<file path="config.mk">
export PLATFORM = ihp-sg13g2
export DESIGN_NAME = eth_rx_demux
export DESIGN_NICKNAME = d
export VERILOG_FILES = /design/src/rtl/eth_pkg.sv /design/src/rtl/axis_skid_buf.sv /design/src/rtl/eth_rx_demux.sv
export SDC_FILE = /design/constraint.sdc
export NUM_CORES = 1
export LEC_CHECK = 0
export BUFFER_PORTS_ARGS = -buffer_cell sg13g2_buf_2
export CORE_ASPECT_RATIO = 0.75
export CORE_MARGIN = 17
export CORE_UTILIZATION = 35
export CTS_CLUSTER_DIAMETER = 30
export CTS_CLUSTER_SIZE = 8
export DETAILED_ROUTE_END_ITERATION = 16
export HOLD_SLACK_MARGIN = 0.15
export PLACE_DENSITY = 0.65
export RECOVER_POWER = 100
export SLEW_MARGIN = 20
export SYNTH_ARGS = -nofsm -noshare
export SYNTH_HDL_FRONTEND = slang
export SYNTH_SLANG_ARGS = --single-unit
export TNS_END_PERCENT = 5
</file>
<file path="constraint.sdc">
create_clock -name clk -period 2.1 [get_ports clk]
set_input_delay 0.525 -clock clk [delete_from_list [all_inputs] [get_ports clk]]
set_output_delay 0.525 -clock clk [all_outputs]
set_load 0.01 [all_outputs]
</file>
<file path="src/rtl/eth_pkg.sv">
`default_nettype none
// ============================================================================
// Module   : eth_pkg
// Purpose  : Shared L2 constants, receive state encoding and a MAC byte helper
//            for the Ethernet RX demultiplexer.
// Revision : 1.0 - initial release
// ============================================================================
package eth_pkg;

  localparam int          ETH_HDR_LEN  = 14;
  localparam logic [15:0] ETHTYPE_IPV4 = 16'h0800;
  localparam logic [15:0] ETHTYPE_ARP  = 16'h0806;
  localparam logic [47:0] MAC_BCAST    = 48'hFFFF_FFFF_FFFF;

  typedef enum logic [1:0] {
    HDR   = 2'd0,
    FWD   = 2'd1,
    DROP  = 2'd2,
    ABORT = 2'd3
  } rx_state_e;

  // Byte idx of a MAC address in wire order (idx 0 is the most significant byte).
  function automatic logic [7:0] mac_byte(input logic [47:0] mac, input logic [3:0] idx);
    logic [47:0] w_sh;
    w_sh = mac << {idx, 3'b000};
    return w_sh[47:40];
  endfunction

endpackage
`default_nettype wire

</file>
<file path="src/rtl/axis_skid_buf.sv">
`default_nettype none
// ============================================================================
// Module   : axis_skid_buf
// Purpose  : Two-entry AXI-Stream register slice with a registered ready.
// Revision : 1.0 - initial release
// ============================================================================
module axis_skid_buf #(
  parameter int WIDTH = 10
) (
  input  logic             clk,
  input  logic             reset,
  input  logic [WIDTH-1:0] in_data,
  input  logic             in_valid,
  output logic             in_ready,
  output logic [WIDTH-1:0] out_data,
  output logic             out_valid,
  input  logic             out_ready
);

  logic             r_out_valid;
  logic [WIDTH-1:0] r_out_data;
  logic             r_skid_valid;
  logic [WIDTH-1:0] r_skid_data;
  logic             w_load;
  logic             w_in_fire;

  assign w_load    = out_ready || !r_out_valid;
  assign w_in_fire = in_valid && !r_skid_valid;

  // The skid entry only fills when the output register is stalled.
  always_ff @(posedge clk) begin
    if (reset) begin
      r_out_valid  <= 1'b0;
      r_out_data   <= '0;
      r_skid_valid <= 1'b0;
      r_skid_data  <= '0;
    end else if (w_load) begin
      if (r_skid_valid) begin
        r_out_valid  <= 1'b1;
        r_out_data   <= r_skid_data;
        r_skid_valid <= 1'b0;
      end else begin
        r_out_valid <= w_in_fire;
        if (w_in_fire) r_out_data <= in_data;
      end
    end else if (w_in_fire) begin
      r_skid_valid <= 1'b1;
      r_skid_data  <= in_data;
    end
  end

  assign in_ready  = !r_skid_valid;
  assign out_valid = r_out_valid;
  assign out_data  = r_out_data;

endmodule
`default_nettype wire

</file>
<file path="src/rtl/eth_rx_demux.sv">
`default_nettype none
// ============================================================================
// Module   : eth_rx_demux
// Purpose  : Strips the Ethernet header, filters on destination MAC and routes
//            the payload to a per-EtherType output stream.
// Revision : 1.0 - initial release
// ============================================================================
module eth_rx_demux
  import eth_pkg::*;
#(
  parameter int                   NUM_CH         = 2,
  parameter logic [NUM_CH*16-1:0] ETHERTYPES     = {ETHTYPE_IPV4, ETHTYPE_ARP},
  parameter int                   TIMEOUT_CYCLES = 4096,
  parameter int                   CNT_WIDTH      = 16
) (
  input  logic                  clk,
  input  logic                  reset,
  input  logic [47:0]           local_mac,
  input  logic                  promisc,
  input  logic [7:0]            s_axis_tdata,
  input  logic                  s_axis_tvalid,
  input  logic                  s_axis_tlast,
  output logic                  s_axis_tready,
  output logic [NUM_CH*8-1:0]   m_axis_tdata,
  output logic [NUM_CH-1:0]     m_axis_tvalid,
  output logic [NUM_CH-1:0]     m_axis_tlast,
  output logic [NUM_CH-1:0]     m_axis_tuser,
  input  logic [NUM_CH-1:0]     m_axis_tready,
  output logic [CNT_WIDTH-1:0]  fwd_cnt,
  output logic [CNT_WIDTH-1:0]  drop_cnt
);

  localparam int SEL_W = (NUM_CH > 1) ? $clog2(NUM_CH) : 1;
  localparam int TMR_W = $clog2(TIMEOUT_CYCLES) + 1;

  rx_state_e            r_state, w_state_nxt;
  logic [3:0]           r_byte_cnt;
  logic                 r_mac_ok, r_bcast;
  logic [7:0]           r_type_hi;
  logic [SEL_W-1:0]     r_sel, w_sel;
  logic [TMR_W-1:0]     r_timer;
  logic [CNT_WIDTH-1:0] r_fwd_cnt, r_drop_cnt;

  logic                 w_beat, w_in_frame, w_expire, w_last_hdr, w_accept, w_match;
  logic                 w_fwd_inc, w_drop_inc;
  logic [15:0]          w_etype;
  logic [NUM_CH-1:0]    w_skid_valid, w_skid_ready;
  logic [9:0]           w_skid_data;
  logic [NUM_CH*10-1:0] w_out_data;

  assign w_beat     = s_axis_tvalid && s_axis_tready;
  assign w_in_frame = (r_state == FWD) || (r_state == DROP) || (r_state == HDR && r_byte_cnt != 4'd0);
  assign w_expire   = w_in_frame && !s_axis_tvalid && (r_timer == TMR_W'(TIMEOUT_CYCLES - 1));
  assign w_last_hdr = (r_byte_cnt == 4'(ETH_HDR_LEN - 1));
  assign w_accept   = r_mac_ok || r_bcast || promisc;
  assign w_etype    = {r_type_hi, s_axis_tdata};

  // Lowest matching table index wins.
  always_comb begin
    w_match = 1'b0;
    w_sel   = '0;
    for (int i = NUM_CH - 1; i >= 0; i--) begin
      if (ETHERTYPES[16*i +: 16] == w_etype) begin
        w_match = 1'b1;
        w_sel   = SEL_W'(i);
      end
    end
  end

  always_ff @(posedge clk) begin
    if (reset) r_state <= HDR;
    else       r_state <= w_state_nxt;
  end

  always_comb begin
    w_state_nxt = r_state;
    case (r_state)
      HDR:   if (w_beat && !s_axis_tlast && w_last_hdr)
               w_state_nxt = (w_accept && w_match) ? FWD : DROP;
      FWD:   if (w_beat && s_axis_tlast) w_state_nxt = HDR;
             else if (w_expire)          w_state_nxt = ABORT;
      DROP:  if ((w_beat && s_axis_tlast) || w_expire) w_state_nxt = HDR;
      ABORT: if (w_skid_ready[r_sel]) w_state_nxt = HDR;
      default: w_state_nxt = HDR;
    endcase
  end

  always_comb begin
    s_axis_tready = 1'b0;
    w_skid_valid  = '0;
    w_skid_data   = {1'b0, s_axis_tlast, s_axis_tdata};
    w_fwd_inc     = 1'b0;
    w_drop_inc    = 1'b0;
    case (r_state)
      HDR, DROP: begin
        s_axis_tready = 1'b1;
        w_drop_inc    = (w_beat && s_axis_tlast) || w_expire;
      end
      FWD: begin
        s_axis_tready       = w_skid_ready[r_sel];
        w_skid_valid[r_sel] = s_axis_tvalid;
        w_fwd_inc           = w_beat && s_axis_tlast;
      end
      ABORT: begin
        w_skid_valid[r_sel] = 1'b1;
        w_skid_data         = 10'b11_0000_0000;
        w_drop_inc          = w_skid_ready[r_sel];
      end
      default: ;
    endcase
  end

  always_ff @(posedge clk) begin
    if (reset) begin
      r_byte_cnt <= 4'd0;
      r_mac_ok   <= 1'b0;
      r_bcast    <= 1'b0;
      r_type_hi  <= 8'd0;
      r_sel      <= '0;
      r_timer    <= '0;
      r_fwd_cnt  <= '0;
      r_drop_cnt <= '0;
    end else begin
      if (w_fwd_inc && !(&r_fwd_cnt))   r_fwd_cnt  <= r_fwd_cnt + CNT_WIDTH'(1);
      if (w_drop_inc && !(&r_drop_cnt)) r_drop_cnt <= r_drop_cnt + CNT_WIDTH'(1);

      if (w_beat || w_expire || !w_in_frame || w_state_nxt != r_state) r_timer <= '0;
      else if (!s_axis_tvalid)                                          r_timer <= r_timer + TMR_W'(1);

      if (r_state != HDR || w_expire) begin
        r_byte_cnt <= 4'd0;
      end else if (w_beat) begin
        r_byte_cnt <= (s_axis_tlast || w_last_hdr) ? 4'd0 : r_byte_cnt + 4'd1;
        if (r_byte_cnt < 4'd6) begin
          r_mac_ok <= (r_byte_cnt == 4'd0 || r_mac_ok) && (s_axis_tdata == mac_byte(local_mac, r_byte_cnt));
          r_bcast  <= (r_byte_cnt == 4'd0 || r_bcast) && (s_axis_tdata == MAC_BCAST[7:0]);
        end
        if (r_byte_cnt == 4'd12) r_type_hi <= s_axis_tdata;
        if (w_last_hdr)          r_sel     <= w_sel;
      end
    end
  end

`ifndef SYNTHESIS
  always_ff @(posedge clk) begin
    if (!reset) assert (!(w_fwd_inc && w_drop_inc));
  end
`endif

  generate
    for (genvar g = 0; g < NUM_CH; g++) begin : g_ch
      axis_skid_buf #(.WIDTH(10)) u_skid (
        .clk       (clk),
        .reset     (reset),
        .in_data   (w_skid_data),
        .in_valid  (w_skid_valid[g]),
        .in_ready  (w_skid_ready[g]),
        .out_data  (w_out_data[10*g +: 10]),
        .out_valid (m_axis_tvalid[g]),
        .out_ready (m_axis_tready[g])
      );
      assign m_axis_tdata[8*g +: 8] = w_out_data[10*g +: 8];
      assign m_axis_tlast[g]        = w_out_data[10*g + 8];
      assign m_axis_tuser[g]        = w_out_data[10*g + 9];
    end
  endgenerate

  assign fwd_cnt  = r_fwd_cnt;
  assign drop_cnt = r_drop_cnt;

endmodule
`default_nettype wire

</file>
==> results of run 1 <==
logic make-up (layout without fill, tap and decap cells):
group	Yosys count	after routing	share of synthesized area [%]
muxes	38	38	6.305
xor gates and xnor gates	34	34	4.513
and+or+nand+nor	330	330	26.55
other	1	106	0.06637
buffers and inverters	74	211	5.741
AOI/OAI and AO/OA	103	103	9.341
DFF	106	106	47.49
power by group:
part | switching [mW] | internal [mW]
clock network | 0.579 | 1.15
registers | 0.00312 | 2.74
logic | 0.110 | 0.0860
flip-flops by register name, summed over array words and instances, names as in the netlist:
signal	count
r_type_hi	8
g_ch.u_skid.out_data	20
r_byte_cnt	4
fwd_cnt	16
drop_cnt	16
r_mac_ok	1
g_ch.u_skid.out_valid	2
r_timer	13
r_sel	1
g_ch.u_skid.r_skid_valid	2
r_state	2
g_ch.u_skid.r_skid_data	20
r_bcast	1
worst paths after layout:
path,startpoint,endpoint,depth (start not counted)
max,r_sel,s_axis_tready,3
min,r_timer[12],r_timer[12],2
max reg2reg,r_sel,r_type_hi[1],7
min reg2reg,r_timer[12],r_timer[12],2
metal layers:
metal   up-vias  track usage [%]  routed length [um]
Metal1     2778                -                   -
Metal2     2102            14.46               10730
Metal4        2                0                 208
Metal3       39            10.56                9545
Metal5        -                0                  10
synthesized netlist by cell type:
master and number:
nor2_1 122, dfrbpq_1 106, nand2_1 56, a21oi_1 47, mux2_1 38, o21ai_1 38
buf_1 37, nor3_1 34, inv_1 21, xor2_1 21, nand4_1 19, nor2b_1 19
and3_1 13, xnor2_1 13, and2_1 12, nand3_1 11, nand3b_1 10, a221oi_1 9
and4_1 9, buf_4 9, nor4_1 8, a21o_1 6, buf_2 5, nand2b_1 5
nor3_2 4, or3_1 4, a21oi_2 3, or2_1 2, buf_16 1, buf_8 1
nand2_2 1, or4_1 1, tiehi 1
worst max-delay path, delay by kind of cell (launching register included):
kind            cells  cell delay (ns)
compound gates      1             0.22
buf+inv             1             0.16
flops               1             0.22
mux                 1             0.27
per-stage QoR:
stage               instances  util, %  worst slack [ns]
floorplan                 791        -            0.4106
global placement          905    42.02            0.3072
detailed placement        905    42.02            0.2760
CTS                       928    44.63            0.4284
global route              928    44.18            0.3394
finish                    928    44.18            0.4177
area by class of cell:
class,count,area share [%]
Sequential cell,106,39.17
Multi-Input combinational cell,505,38.31
Timing Repair Buffer,167,9.951
Tie cell,106,5.803
Clock buffer,17,5.653
Inverter,21,0.8623
Clock inverter,6,0.2464
==> flow_metrics.env, run 1 <==
export IMPL_status="complete, but fails checks"
export IMPL_violations="max-fanout violations"
export IMPL_holdWs_ns=0.2739
export IMPL_cts_sinks=106
export IMPL_setup_viol=0
export IMPL_area_delta_synth_final_pct=21.22
export IMPL_cp_arrival_ns=1.16
export IMPL_place_hpwl_mm=16.60
export IMPL_grt_max_degree=17
export IMPL_drt_total_wl_mm=20.50
export IMPL_maxSlewViolCount=0
export IMPL_period_share_pct=80.11
export IMPL_clock_path_buffers=2
export IMPL_layout_common_cells="nor2_1 (122), buf_1 (108), dfrbpq_1 (106), tiehi (106), buf_2 (59)"
export IMPL_synth_area_um2=10940
export IMPL_cts_root_buf="buf_8"
export IMPL_tap_cells=0
export IMPL_grt_pass1_wl_mm=32.17
export IMPL_syn_avg_cell_area_um2=15.94
export IMPL_power_mw=4.666
export IMPL_power_density_nw_per_um2=352.0
export IMPL_synth_area_leaders="dfrbpq_1 (47%), nor2_1 (8.1%), mux2_1 (6.3%), a21oi_1 (3.9%), nand2_1 (3.7%)"
export IMPL_worst_path_max_fanout=7
export IMPL_synth_top_area_share_pct=47.49
export IMPL_die_w_um=238.1
export IMPL_remaining_drc_errors=0
export IMPL_start_util_pct=36.45
export IMPL_antenna_found_initial=0
export IMPL_peakVddDrop_mv=4.602
export IMPL_finalHoldViolCount=0
export IMPL_tightest_slew_ns=0.3177
export IMPL_yosysWarningCount=1
export IMPL_multi_input_area_um2=5079
export IMPL_antenna_cells=0
export IMPL_clk_latency_ns=0.29
export IMPL_htreeDepth=4
export IMPL_fin_area_um2=13260
export IMPL_syn_instance_count=686
export IMPL_fin_skew_ns=0.004973
export IMPL_tns_ns=0
export IMPL_path_cells="mux2_1 > o21ai_1 > buf_1"
export IMPL_dr_first_iter_drc_count=158
export IMPL_die_area_um2=44540
export IMPL_rrSetupSlack_ns=0.43
export IMPL_n_fill_cell=1860
export IMPL_wl_per_cell_um=22.09
export IMPL_fin_nets=987
export IMPL_fmax_mhz=594.4
export IMPL_min_period_ns=1.682
export IMPL_row_count=39
export IMPL_final_common_cell="nor2_1"
export IMPL_first_global_vias=5208
export IMPL_overflow=0
export IMPL_io_pins=118
export IMPL_via_per_inst=5.303
export IMPL_firstDrtPassIters=7
export IMPL_core_um2=30000
export IMPL_yosys_area_top_type="dfrbpq_1"
export IMPL_rsz0062_at_grt="false"
export IMPL_drive_above_1_share_pct=8.513
export IMPL_p_leak_nw=1091
export IMPL_end_kind="output pin"
export IMPL_postCtsSetupRepairBufs=0
export IMPL_clk_pin_slew_ns=0.03
export IMPL_fanout_violations=1
export IMPL_cap_viol_max_count=0
export IMPL_cts_resized=0
export IMPL_cp_start_kind="flip-flop"
export IMPL_placed_cell_area_um2=12610
export IMPL_seqCellArea_um2=5193
export IMPL_max_stage_delay_ns=0.27
export IMPL_ys_ff_latch=106
export IMPL_vias=4921
export IMPL_cts_tree="done"
export IMPL_cp_slowest_cell="mux2_1"
export IMPL_required_ns=1.57
export IMPL_die_height_um=187.1
export IMPL_gr_usage_all_layers_pct=6.132
export IMPL_relSlewSlack_pct=87.33
export IMPL_port_buffers=117
export IMPL_synth_distinct_cells=33
export IMPL_cts_buffers=17
export IMPL_hold_class="reg2reg"
export IMPL_gp_congestion=0.5025
export IMPL_crit_type="reg2out"
export IMPL_final_antenna_net_count=0
export IMPL_cts_hold_buffers_added=0
export IMPL_seq_area_frac_synth_pct=47.49
Note: power is estimated with default switching activity, not from simulation.
==> run 2, diff against run 1 <==
- PLACE_DENSITY: 0.65 -> 0.67
- clock period: 2.1 -> 1.4 ns (I/O delays scaled with it)
==> run 2 against run 1 <==
Against the previous run:
- the flow still finishes with violations (max-fanout violations)
- via count grew 6.0%
- final cell count up 5.3%
- die area unchanged
- register-to-register slack lost 0.38 ns
- clock skew about the same
- clock power is 51% higher
- sequential power rose by 50%
- clock-buffer cell count stayed put
- routed wire length up 3.2%
- largest power group unchanged
- highest routed layer is now Metal4
- utilization up 1.8 points
- global-route usage grew 0.23 points
==> flow_metrics.env, run 2 (synthesis gave the netlist of run 1 again) <==
export IMPL_port_buffers=117
export IMPL_die_height_um=187.1
export IMPL_antenna_found_initial=0
export IMPL_power_mw=7.043
export IMPL_crit_type="reg2out"
export IMPL_hold_class="in2reg"
export IMPL_seqCellArea_um2=5193
export IMPL_fmax_mhz=729.0
export IMPL_power_density_nw_per_um2=510.6
export IMPL_multi_input_area_um2=5111
export IMPL_max_stage_delay_ns=0.22
export IMPL_gp_congestion=0.5002
export IMPL_vias=5217
export IMPL_path_cells="mux2_2 > o21ai_1 > buf_2 > buf_8"
export IMPL_fanout_violations=1
export IMPL_remaining_drc_errors=0
export IMPL_via_per_inst=5.340
export IMPL_setup_viol=0
export IMPL_min_period_ns=1.372
export IMPL_grt_max_degree=17
export IMPL_drt_total_wl_mm=21.16
export IMPL_area_delta_synth_final_pct=26.13
export IMPL_first_global_vias=5468
export IMPL_cts_root_buf="buf_8"
export IMPL_worst_path_max_fanout=5
export IMPL_gr_usage_all_layers_pct=6.361
export IMPL_relSlewSlack_pct=88.44
export IMPL_tightest_slew_ns=0.2899
export IMPL_rsz0062_at_grt="true"
export IMPL_finalHoldViolCount=0
export IMPL_holdWs_ns=0.2564
export IMPL_core_um2=30000
export IMPL_cp_top_family="multiplexers"
export IMPL_maxSlewViolCount=0
export IMPL_final_common_cell="buf_1"
export IMPL_cts_hold_buffers_added=0
export IMPL_htreeDepth=4
export IMPL_cts_tree="done"
export IMPL_n_fill_cell=1861
export IMPL_dr_first_iter_drc_count=212
export IMPL_cp_start_kind="flip-flop"
export IMPL_cp_slowest_cell="mux2_2"
export IMPL_peakVddDrop_mv=10.89
export IMPL_clk_pin_slew_ns=0.03
export IMPL_clk_latency_ns=0.30
export IMPL_violations="max-fanout violations"
export IMPL_layout_common_cells="buf_1 (135), nor2_1 (122), dfrbpq_1 (106), tiehi (106), buf_2 (71)"
export IMPL_rrSetupSlack_ns=0.05
export IMPL_overflow=0
export IMPL_clock_path_buffers=2
export IMPL_firstDrtPassIters=4
export IMPL_fin_skew_ns=0.005368
export IMPL_cts_sinks=106
export IMPL_required_ns=1.05
export IMPL_tap_cells=0
export IMPL_io_pins=118
export IMPL_cap_viol_max_count=0
export IMPL_die_area_um2=44540
export IMPL_final_antenna_net_count=0
export IMPL_place_hpwl_mm=17.11
export IMPL_wl_per_cell_um=21.66
export IMPL_status="complete, but fails checks"
export IMPL_path_buf_inv=2
export IMPL_end_kind="output pin"
export IMPL_row_count=39
export IMPL_drive_above_1_share_pct=11.05
export IMPL_cts_buffers=17
export IMPL_period_share_pct=97.99
export IMPL_cp_arrival_ns=1.02
export IMPL_die_w_um=238.1
export IMPL_p_leak_nw=1065
export IMPL_start_util_pct=36.45
export IMPL_antenna_cells=0
export IMPL_grt_pass1_wl_mm=33.47
export IMPL_fin_nets=1036
run 2: cell count changes in the layout (fill, tap and decap cells not counted), moves of 4 or more:
cell,previous run,this run
buf_1,108,135
buf_2,59,71
buf_4,0,4
buf_8,1,7
run 2: where the power goes:
part	internal [mW]	switching, mW	total [mW]
Clock	1.72	0.882	2.61
Sequential	4.11	0.00493	4.11
Combinational	0.151	0.173	0.324
Total	5.98	1.06	7.04
run 2: worst paths after layout:
kind / from / end / cells after the start
worst max register to register: r_sel / drop_cnt[12] / 8
worst min-delay path: reset / r_type_hi[7] / 2
worst max-delay path: r_sel / s_axis_tready / 4
worst min register to register: r_timer[12] / r_timer[12] / 2
run 2: per-layer routing:
| metal | routed length (um) | up-vias | track usage, % |
|---|---|---|---|
| Metal1 | - | 2884 | - |
| Metal2 | 11320 | 2274 | 15.59 |
| Metal3 | 9506 | 59 | 10.51 |
| Metal4 | 334 | 0 | 0 |
| Metal5 | 0 | - | 0 |
run 2: area by class of cell:
cell class                 count  area share [%]
sequential                   106           37.65
multi-input combinational    505           37.06
timing repair buffer         216           13.22
tie                          106           5.577
clock buffer                  17           5.433
inverter                      21          0.8287
clock inverter                 6          0.2368
run 2: repair_timing:
item / 4_1_cts / 5_1_grt
setup buffers: 1 / 1
pin swaps: 1 / 10
endpoints found under the hold margin: 0 / 0
resized for setup: 1 / 8
setup endpoints to repair: 1 / 14
run 2: per-stage QoR:
step / setup TNS, ns / cell area, um2 / std cells / util, % / worst slack, ns
floorplan: -0.2422 / 11700 / 791 / - / -0.07917
global placement: -0.02797 / 13090 / 952 / 43.64 / -0.01729
detailed placement: -0.1989 / 13090 / 952 / 43.64 / -0.05446
CTS: -0.001756 / 13890 / 976 / 46.28 / -0.001756
global route: -0.2189 / 13790 / 977 / 45.97 / -0.04082
finish: 0 / 13790 / 977 / 45.97 / 0.02816
run 2: worst register-to-register path: stages (launching register included):
cell      delay (ns)
dfrbpq_1        0.19
mux2_2          0.22
buf_1           0.09
o21ai_1         0.11
nand4_1         0.11
buf_4           0.12
a21o_2          0.17
or3_1           0.15
a21oi_2         0.06
==> run 3, diff against run 2 <==
- BUFFER_PORTS_ARGS: -buffer_cell sg13g2_buf_2 -> -buffer_cell sg13g2_buf_4
==> run 3 against run 2 <==
Against the previous run:
- the flow still finishes with violations (max-fanout violations)
- register-to-register slack about the same
- final cell count increased by 0.82%
- largest cell class unchanged
- routed wire length is 5.1% higher
==> flow_metrics.env, run 3 (synthesis gave the netlist of run 1 again) <==
export IMPL_status="complete, but fails checks"
export IMPL_violations="max-fanout violations"
export IMPL_hold_class="in2reg"
export IMPL_die_w_um=238.1
export IMPL_clk_latency_ns=0.30
export IMPL_drt_total_wl_mm=22.23
export IMPL_holdPathStages=2
export IMPL_holdWs_ns=0.2299
export IMPL_p_leak_nw=1028
export IMPL_worst_path_max_fanout=5
export IMPL_start_util_pct=36.45
export IMPL_cp_arrival_ns=1.04
export IMPL_fmax_mhz=721.7
export IMPL_min_delay_worst_endpoint="r_type_hi[7]"
export IMPL_antenna_found_initial=0
export IMPL_crit_type="reg2out"
export IMPL_io_pins=118
export IMPL_clock_path_buffers=2
export IMPL_tightest_slew_ns=0.2610
export IMPL_row_count=39
export IMPL_end_kind="output pin"
export IMPL_drive_above_1_share_pct=12.39
export IMPL_maxSlewViolCount=0
export IMPL_remaining_drc_errors=0
export IMPL_holdCritStartpoint="reset"
export IMPL_min_period_ns=1.386
export IMPL_first_global_vias=5586
export IMPL_core_um2=30000
export IMPL_peakVddDrop_mv=6.186
export IMPL_fin_nets=1044
export IMPL_p_sw_mw=1.055
export IMPL_gr_usage_all_layers_pct=6.762
export IMPL_wl_metal4_um=163
export IMPL_required_ns=1.05
export IMPL_rsz0062_at_grt="true"
export IMPL_antenna_cells=0
export IMPL_cap_viol_max_count=0
export IMPL_vias=5243
export IMPL_wl_per_cell_um=22.57
export IMPL_htreeDepth=4
export IMPL_power_clock_fraction_pct=36.7
export IMPL_firstDrtPassIters=6
export IMPL_power_mw=7.078
export IMPL_p_int_mw=6.022
export IMPL_reg2reg_from="r_sel"
export IMPL_p_sw_share_pct=14.91
export IMPL_metal3_length_mm=9.887
export IMPL_place_hpwl_mm=17.98
export IMPL_period_share_pct=98.97
export IMPL_port_buffers=117
export IMPL_cts_tree="done"
export IMPL_cts_sinks=106
export IMPL_timing_rr_end="fwd_cnt[13]"
export IMPL_relSlewSlack_pct=89.59
export IMPL_layout_common_cells="nor2_1 (122), tiehi (106), dfrbpq_1 (105), buf_1 (102), buf_4 (72)"
export IMPL_overflow=0
export IMPL_layout_cells_non_filler=985
export IMPL_rrSetupSlack_ns=0.06
export IMPL_seq_power_share_pct=58.1
export IMPL_gp_congestion=0.5024
export IMPL_tap_cells=0
export IMPL_cts_root_buf="buf_8"
export IMPL_placedCellCount=957
export IMPL_via_per_inst=5.323
export IMPL_dr_first_iter_drc_count=248
export IMPL_reg2reg_depth=7
export IMPL_die_area_um2=44540
export IMPL_die_height_um=187.1
export IMPL_final_common_cell="nor2_1"
export IMPL_cts_buffers=17
export IMPL_clk_pin_slew_ns=0.03
export IMPL_area_delta_synth_final_pct=32.54
export IMPL_comb_power_share_pct=5.2
export IMPL_metal2Wirelength_mm=12.18
export IMPL_setup_viol=0
export IMPL_grt_pass1_wl_mm=35.42
export IMPL_finalHoldViolCount=0
export IMPL_final_antenna_net_count=0
export IMPL_power_density_nw_per_um2=488.4
export IMPL_fanout_violations=1
export IMPL_fin_skew_ns=0.004514
export IMPL_cp_start_kind="flip-flop"
export IMPL_grt_max_degree=17
-- run 3: how the worst max path moves through the flow --
stage	slack (ns)	end	from
floorplan	-0.08	drop_cnt[12]	s_axis_tvalid
global placement	-0.00002	drop_cnt[12]	s_axis_tvalid
detailed placement	-0.03	drop_cnt[12]	s_axis_tvalid
CTS	-0.001	s_axis_tready	r_sel
global route	-0.07	g_ch[1].u_skid.r_skid_data[5]	r_state[0]
finish	0.01	s_axis_tready	r_sel
-- run 3: metal layers --
layer / vias up / share of wire, % / track usage (%)
Metal1: 2911 / - / -
Metal4: 0 / 0.73 / 0
Metal3: 36 / 44 / 11.14
Metal2: 2296 / 55 / 16.62
Metal5: - / 0 / 0
-- run 3: per-stage QoR --
stage          setup WS, ns  utilization (%)  cell area, um2  setup TNS (ns)
5_1_grt            -0.06663            48.31           14490          -1.345
3_3_place_gp    -0.00001632            45.87           13760     -0.00001632
6_report            0.01446            48.31           14490               0
3_5_place_dp       -0.03357            45.87           13760        -0.03470
2_1_floorplan      -0.07917                -           11700         -0.2422
4_1_cts           -0.001108            48.59           14580       -0.001108
-- run 3: critical path, stage by stage, from the launching register on --
cell and delay (ns):
dfrbpq_2 0.19, mux2_2 0.23, o21ai_1 0.13, buf_2 0.12, buf_8 0.07
-- run 3: layout make-up --
cell class / count / area, um2
clock inverters: 6 / 32.66
repair buffers: 224 / 2504
flip-flops and latches: 106 / 5195
clock buffers: 17 / 749.3
fillers: 1827 / 15510
multi-input cells: 505 / 5129
inverters: 21 / 114.3
tie cells: 106 / 769.3
-- run 3: repair_timing --
| item | CTS | global route |
|---|---|---|
| endpoints found under the setup margin | 1 | 58 |
| pin swaps | 0 | 8 |
| resized for setup | 3 | 14 |
| hold buffers | 0 | 0 |
| hold endpoints to repair | 0 | 0 |
| setup buffers | 3 | 2 |
-- run 3: power by group through the flow --
stage | clock network, mW | logic [mW] | registers, mW
after global placement | 0 | 0.357 | 4.15
after floorplan | 0 | 0.192 | 4.15
final | 2.60 | 0.365 | 4.11
after global routing | 2.76 | 0.403 | 4.11
after CTS | 2.65 | 0.362 | 4.11
after detailed placement | 0 | 0.359 | 4.15
